### src/rtl/mem_seq_pkg.sv
// Shared types for the multicycle CPU memory access sequencer.
package mem_seq_pkg;

  typedef enum logic [1:0] {
    IDLE = 2'd0,
    RD   = 2'd1,
    WR   = 2'd2,
    RESP = 2'd3
  } seqState_e;

  typedef enum logic {
    FETCH = 1'b0,
    DATA  = 1'b1
  } reqId_e;

  localparam int unsigned CNT_W = 4;

endpackage

### src/rtl/rr_arb2.sv
// Two-way round-robin arbiter: fetch is req[0], data is req[1].
module rr_arb2
  import mem_seq_pkg::*;
(
  input  logic       clk,
  input  logic       reset,
  input  logic [1:0] req,
  input  logic       en,
  output logic [1:0] grant
);

  reqId_e lastGrantQ;

  always_comb begin
    grant = 2'b00;
    if (en) begin
      unique case (req)
        2'b01:   grant = 2'b01;
        2'b10:   grant = 2'b10;
        // On a tie the requester that did not win last time goes first.
        2'b11:   grant = (lastGrantQ == DATA) ? 2'b01 : 2'b10;
        default: grant = 2'b00;
      endcase
    end
  end

  always_ff @(posedge clk or negedge reset) begin
    if (!reset) begin
      lastGrantQ <= DATA;
    end else if (|grant) begin
      lastGrantQ <= grant[1] ? DATA : FETCH;
    end
  end

endmodule

### src/rtl/mem_access_sequencer.sv
// Shares the single-port CPU memory between fetch and data requesters, inserting
// read wait states and a one-cycle write strobe, then acking the granted requester.
module mem_access_sequencer
  import mem_seq_pkg::*;
#(
  parameter int unsigned ADDR_W   = 32,
  parameter int unsigned DATA_W   = 32,
  parameter int unsigned READ_LAT = 2
) (
  input  logic              clk,
  input  logic              reset,
  input  logic              if_req,
  input  logic [ADDR_W-1:0] if_addr,
  output logic              if_ack,
  output logic [DATA_W-1:0] if_rdata,
  input  logic              ds_req,
  input  logic              ds_we,
  input  logic [ADDR_W-1:0] ds_addr,
  input  logic [DATA_W-1:0] ds_wdata,
  output logic              ds_ack,
  output logic [DATA_W-1:0] ds_rdata,
  output logic [ADDR_W-1:0] mem_addr,
  output logic [DATA_W-1:0] mem_wdata,
  output logic              mem_wr,
  input  logic [DATA_W-1:0] mem_rdata,
  output logic              busy,
  output logic [1:0]        estado
);

  localparam logic [CNT_W-1:0] LastCnt = CNT_W'(READ_LAT - 1);

  seqState_e         stateQ, stateD;
  logic [CNT_W-1:0]  cntQ, cntD;
  reqId_e            grantIdQ;
  logic [ADDR_W-1:0] memAddrQ;
  logic [DATA_W-1:0] memWdataQ;
  logic [DATA_W-1:0] ifRdataQ, dsRdataQ;
  logic [1:0]        grant;
  logic              readDone;

  rr_arb2 uArb (
    .clk   (clk),
    .reset (reset),
    .req   ({ds_req, if_req}),
    .en    (stateQ == IDLE),
    .grant (grant)
  );

  assign readDone = (stateQ == RD) && (cntQ == LastCnt);

  always_ff @(posedge clk or negedge reset) begin
    if (!reset) begin
      stateQ <= IDLE;
      cntQ   <= '0;
    end else begin
      stateQ <= stateD;
      cntQ   <= cntD;
    end
  end

  always_comb begin
    stateD = stateQ;
    cntD   = cntQ;
    unique case (stateQ)
      IDLE: begin
        if (|grant) begin
          stateD = (grant[1] && ds_we) ? WR : RD;
          cntD   = '0;
        end
      end
      RD: begin
        cntD = cntQ + CNT_W'(1);
        if (readDone) stateD = RESP;
      end
      WR:      stateD = RESP;
      RESP:    stateD = IDLE;
      default: stateD = IDLE;
    endcase
  end

  always_comb begin
    mem_wr = (stateQ == WR);
    if_ack = (stateQ == RESP) && (grantIdQ == FETCH);
    ds_ack = (stateQ == RESP) && (grantIdQ == DATA);
    busy   = (stateQ != IDLE);
    estado = stateQ;
  end

  // Request inputs are latched at grant so the requester's bus is ignored until IDLE.
  always_ff @(posedge clk or negedge reset) begin
    if (!reset) begin
      grantIdQ  <= FETCH;
      memAddrQ  <= '0;
      memWdataQ <= '0;
      ifRdataQ  <= '0;
      dsRdataQ  <= '0;
    end else begin
      if ((stateQ == IDLE) && (|grant)) begin
        grantIdQ <= grant[1] ? DATA : FETCH;
        memAddrQ <= grant[1] ? ds_addr : if_addr;
        if (grant[1]) memWdataQ <= ds_wdata;
      end
      if (readDone) begin
        if (grantIdQ == DATA) dsRdataQ <= mem_rdata;
        else                  ifRdataQ <= mem_rdata;
      end
    end
  end

  assign mem_addr  = memAddrQ;
  assign mem_wdata = memWdataQ;
  assign if_rdata  = ifRdataQ;
  assign ds_rdata  = dsRdataQ;

endmodule

### config.mk
export PLATFORM = ihp-sg13g2
export DESIGN_NAME = mem_access_sequencer
export DESIGN_NICKNAME = d
export VERILOG_FILES = /design/src/rtl/mem_seq_pkg.sv /design/src/rtl/rr_arb2.sv /design/src/rtl/mem_access_sequencer.sv
export SDC_FILE = /design/constraint.sdc
export NUM_CORES = 1
export LEC_CHECK = 0
export BUFFER_PORTS_ARGS = -buffer_cell sg13g2_buf_2
export CAP_MARGIN = 20
export CORE_UTILIZATION = 49
export DETAILED_ROUTE_END_ITERATION = 16
export GPL_ROUTABILITY_DRIVEN = 1
export GPL_TIMING_DRIVEN = 0
export PLACE_DENSITY = 0.82
export SLEW_MARGIN = 5
export SYNTH_ARGS = -nofsm -noshare
export SYNTH_HDL_FRONTEND = slang
export SYNTH_SLANG_ARGS = --single-unit
### constraint.sdc
create_clock -name clk -period 1.2 [get_ports clk]
set_input_delay 0.24 -clock clk [delete_from_list [all_inputs] [get_ports clk]]
set_output_delay 0.24 -clock clk [all_outputs]
set_load 0.05 [all_outputs]
==> results of run 1 <==
==> sequential cells by signal (all words and copies together) (netlist names) <==
register and count:
uArb.lastGrantQ 1, cntQ 4, if_rdata 32, mem_addr 32
estado 2, ds_rdata 32, mem_wdata 32, grantIdQ 1
==> worst max-delay path: stages (launching register included) <==
cell and delay, ns:
dfrbpq_2 0.19, buf_8 0.08, nor2_2 0.10, inv_4 0.05, buf_8 0.08, buf_16 0.07, buf_16 0.07
==> routing by layer <==
layer / part of all wire, % / wire, um / vias to the layer above
Metal5: 0.031 / 9 / -
Metal4: 2.5 / 740 / 3
Metal3: 44 / 12800 / 156
Metal2: 54 / 15800 / 2536
Metal1: - / - / 2589
==> cells by family after synthesis <==
group / synth area share (%)
flops: 62.8
simple gates: 11.9
mux: 16.8
buf+inv: 4.76
compound gates: 3.77
==> how the worst min path moves through the flow <==
stage | endpoint | slack (ns) | depth (start not counted)
final | mem_wdata[17] | 0.07 | 2
after global routing | mem_wdata[17] | 0.04 | 2
after CTS | if_rdata[1] | 0.05 | 2
after detailed placement | mem_addr[14] | 0.30 | 2
after floorplan | cntQ[3] | 0.29 | 2
after global placement | mem_addr[0] | 0.30 | 2
==> per-stage QoR <==
step	setup TNS [ns]	cells	hold WS [ns]	area [um^2]
2_1_floorplan	-0.219	452	0.288	10600
3_3_place_gp	-112.10	717	0.299	13000
3_5_place_dp	-28.40	779	0.303	13500
4_1_cts	-0.0707	847	0.0534	15300
5_1_grt	-0.544	858	0.0440	15500
6_report	-0.0428	858	0.0694	15500
==> cell type report <==
| class | instances | area, um^2 |
|---|---|---|
| multi-input cells | 267 | 3450 |
| clock inverters | 8 | 43.5 |
| flip-flops and latches | 136 | 6670 |
| fillers | 858 | 5530 |
| repair buffers | 351 | 3310 |
| inverters | 7 | 47.2 |
| plain buffers | 40 | 474 |
| clock buffers | 49 | 1500 |
==> placed cells by master (no fill, tap or decap), types with 4 or more instances in the layout <==
master / instances
buf_1: 83
buf_16: 18
buf_2: 273
buf_4: 18
buf_8: 48
dfrbpq_1: 134
inv_1: 12
mux2_1: 98
nand2_1: 4
nand3_1: 36
nand4_1: 66
nor2_1: 4
o21ai_1: 42
==> where the power goes <==
| part | switching [mW] | internal, mW | total [mW] |
|---|---|---|---|
| logic | 5.84 | 3.37 | 9.21 |
| registers | 0.842 | 9.24 | 10.1 |
| clock network | 1.68 | 3.96 | 5.65 |
| total | 8.36 | 16.6 | 24.9 |
==> what timing repair did <==
action                                  in CTS  in global routing
cloned                                       0                  0
endpoints found under the setup margin     108                 97
pin swaps                                    3                 11
resized for setup                           45                 20
setup buffers                               13                 12
==> results_dict.tcl, run 1 <==
set metrics [dict create \
    timing.fmax_ghz 0.805 \
    r2r_slack_ns 0.01 \
    core_um2 21000 \
    synth_most_common_cell "dfrbpq_1" \
    rows 38 \
    cts_tree "done" \
    rr_worst_depth 8 \
    hpwl_um 22500 \
    grt_busiest_layer "Metal2" \
    crit_path_start "estado[1]" \
    outcome "finished, violations left" \
    worstSkewPairLatency_ns 0.36 \
    start_util_pct 50.4 \
    synth_top_area_share_pct 62.8 \
    diodes 0 \
    fin_util_pct 73.7 \
    vias_per_cell 6.16 \
    cts_buffers 49 \
    grt_use_metal4_pct 0 \
    period_share_pct 104 \
    cts_hold_buf 0 \
    grt_start_max_net_pins 17 \
    endpoint "busy" \
    first_iter_violations 302 \
    syn2layout_area_growth_pct 46.2 \
    syn_nets 585 \
    fin_nets 985 \
    num_tap_cells 0 \
    grt_pass1_wl_um 43300 \
    hp-start "ds_wdata[17]" \
    path_clk_slew_ns 0.02 \
    final-max-slew-violation-count 0 \
    setup_viol 1 \
    synthCells 452 \
    rsz0062_at_grt "yes" \
    io_pins 267 \
    port_buffers 265 \
    r2r_end "if_rdata[30]" \
    yosys.area.top_type "dfrbpq_1" \
    synth.avg_cell_area_um2 23.5 \
    vdd_drop_max_uv 20100 \
    grt_pass1_vias 5509 \
    fp.dieH_um 182 \
    dp_slack_ns -0.391 \
    gp_congestion 0.609 \
    dr.pass1.iters 5 \
    start_kind "register" \
    cts_root_buf "buf_8" \
    finClkSkew_ns 0.00867 \
    metal2_usage_pct 30.1 \
    die_w_um 182 \
    crit_arrival_ns 1.00 \
    vias 5284 \
    criticalPathCategory "reg -> out" \
    cp.required_ns 0.96 \
    cap_viol_max_count 0 \
    syn_area_um2 10600 \
    overflow 0 \
    setup_ws_ns -0.0428 \
    synth.top_cells.by_count "dfrbpq_1, mux2_1, nand4_1, o21ai_1, nand3_1" \
    failed_checks "max-fanout violations, negative setup slack" \
    ant_nets 0 \
    die-area_um2 33200 \
    synth-seq-cells 136 \
    clockBufferDepth 3 \
    worst_hold_path_type "in -> reg" \
    r2r_start "estado[1]" \
    cts_sinks 136 \
    hold_viol 0 \
    layout-drive-gt1-share_pct 42.8 \
    antenna_found_initial 0 \
    power_mw 24.9 \
    endpoint_kind "output pin" \
    grtUsageTotal_pct 11.5 \
    drc 0 \
    synth_flop_cell "dfrbpq_1" \
    drv_fanout 1 \
    wl_um 29300 \
    leakagePower_nw 502 \
    min_period_ns 1.24 \
    pwr_density_cell_nw_per_um2 1610 \
    yosysUniqueCellTypes 23 \
    crit_fanout 5 \
    ys_seq_area_share_pct 62.8 \
    use_metal3_pct 17.5 \
    drt-wirelength-per-cell_um 34.2 \
    tightest_slew_ns 0.277 \
    synthTopCellsByArea "dfrbpq_1, mux2_1, nand4_1" \
    max-slew-margin-rel_pct 89.0 \
    ys.warnings.count 1 \
    cts_max_level 5 \
]
No activity file was read; power rests on OpenSTA's default activity.
==> run 2, diff against run 1 <==
- HOLD_SLACK_MARGIN: default -> 0.1
==> run 2 against run 1 <==
The flow still finishes with violations (max-fanout violations, negative setup slack). Critical path depth unchanged. Die area unchanged. Via count is 18% higher. Global-route usage up 2.7 points. Sequential share of layout area shrank 5.0 points. Largest power group unchanged.
==> results_dict.tcl, run 2 (synthesis results as in run 1) <==
set metrics [dict create \
    outcome "finished, violations left" \
    failed_checks "max-fanout violations, negative setup slack" \
    grt_start_max_net_pins 17 \
    cts_max_level 5 \
    crit_fanout 5 \
    dp_slack_ns -0.391 \
    r2r_start "estado[1]" \
    fin_cells 978 \
    overflow 0 \
    layout_commonest_cell "buf_2" \
    hpwl_um 22500 \
    gp_congestion 0.609 \
    vias_per_cell 6.39 \
    hp-start "ds_addr[30]" \
    grt_pass1_vias 6302 \
    rr_worst_depth 8 \
    start_kind "register" \
    cts_sinks 136 \
    path_clk_slew_ns 0.03 \
    most-common-layout-cells "buf_2, dfrbpq_1, dlygate4sd3_1, mux2_1, buf_1" \
    drc 0 \
    ant_nets 0 \
    timing.fmax_ghz 0.805 \
    crit_arrival_ns 1.00 \
    wl_um 36600 \
    wirelength_metal2_um 19300 \
    clockBufferDepth 3 \
    endpoint_kind "output pin" \
    worst_hold_path_type "in -> reg" \
    rsz0062_at_grt "yes" \
    leakagePower_nw 439 \
    layout-drive-gt1-share_pct 37.5 \
    die_w_um 182 \
    min_period_ns 1.24 \
    worstSkewPairLatency_ns 0.37 \
    cp.required_ns 0.96 \
    tightest_slew_ns 0.273 \
    cts_root_buf "buf_8" \
    antenna_found_initial 0 \
    pwr_density_cell_nw_per_um2 1460 \
    vdd_drop_max_uv 19000 \
    port_buffers 265 \
    criticalPathCategory "reg -> out" \
    finClkSkew_ns 0.0104 \
    fin_util_pct 83.4 \
    grt_pass1_wl_um 52300 \
    whs_ns 0.109 \
    setup_viol 1 \
    dr_wl_metal3_um 14100 \
    min_to "mem_addr[30]" \
    grtUsageTotal_pct 14.2 \
    r2r_slack_ns 0 \
    first_iter_violations 600 \
    tns_ns -0.0416 \
    period_share_pct 103 \
    place_inst 779 \
    cap_viol_max_count 0 \
    dr.pass1.iters 5 \
    drt-wirelength-per-cell_um 37.4 \
    diodes 0 \
    hold_viol 0 \
    drv_fanout 1 \
    io_pins 267 \
    r2r_end "mem_addr[17]" \
    max-slew-margin-rel_pct 89.1 \
    core_um2 21000 \
    final-max-slew-violation-count 0 \
    fp.dieH_um 182 \
    top_layer "Metal5" \
    cts_tree "done" \
    cts_buffers 49 \
    setup_ws_ns -0.0416 \
    start_util_pct 50.4 \
    worstHoldPathCells 3 \
    syn2layout_area_growth_pct 65.4 \
    vias 6254 \
    rows 38 \
    die-area_um2 33200 \
    num_tap_cells 0 \
    fin_nets 1105 \
    wl_metal4_um 3200 \
]
[run 2: repair_timing]
action	CTS	global route
setup endpoints to repair	108	98
endpoints found under the hold margin	125	1
resized for setup	45	29
hold buffers	119	1
pin swaps	3	19
setup buffers	13	13
[run 2: worst max-delay path by stage]
stage,startpoint,cells after the start,slack (ns),end
floorplan,estado[1],3,-0.11,ds_ack
global placement,reset,1,-0.87,ds_rdata[25]
detailed placement,if_req,9,-0.39,mem_wdata[6]
CTS,estado[1],6,-0.07,busy
global route,estado[1],6,-0.1,busy
finish,estado[1],6,-0.04,busy
[run 2: layout make-up]
type / count / area, um^2
buffer: 40 / 512
clock buffer: 49 / 1500
clock inverter: 8 / 43.5
fill: 624 / 3490
inverter: 7 / 47.2
multi-input combinational: 267 / 3450
sequential: 136 / 6670
timing repair buffer: 471 / 5310
[run 2: where the power goes]
| part | internal (mW) | total [mW] | switching (mW) |
|---|---|---|---|
| Clock | 3.97 | 5.70 | 1.74 |
| Combinational | 3.69 | 9.80 | 6.11 |
| Sequential | 9.24 | 10.2 | 0.930 |
[run 2: worst max-delay path: stages (launching register included)]
cell and delay (ns):
dfrbpq_2 0.19, buf_8 0.08, nor2_2 0.10, inv_4 0.05, buf_8 0.08, buf_16 0.07, buf_16 0.07
[run 2: through the flow]
| stage | instance area, um^2 | power, mW |
|---|---|---|
| after global placement | 13000 | 18.3 |
| after detailed placement | 13500 | 18.7 |
| after floorplan | 10600 | 15.8 |
| after CTS | 17200 | 25.0 |
| final | 17500 | 25.7 |
| after global routing | 17500 | 26.5 |
[run 2: layer usage]
metal | vias to the layer above | global-route usage (%)
Metal5 | - | 0
Metal4 | 11 | 1.83
Metal3 | 414 | 18.9
Metal2 | 2992 | 38.7
Metal1 | 2837 | -
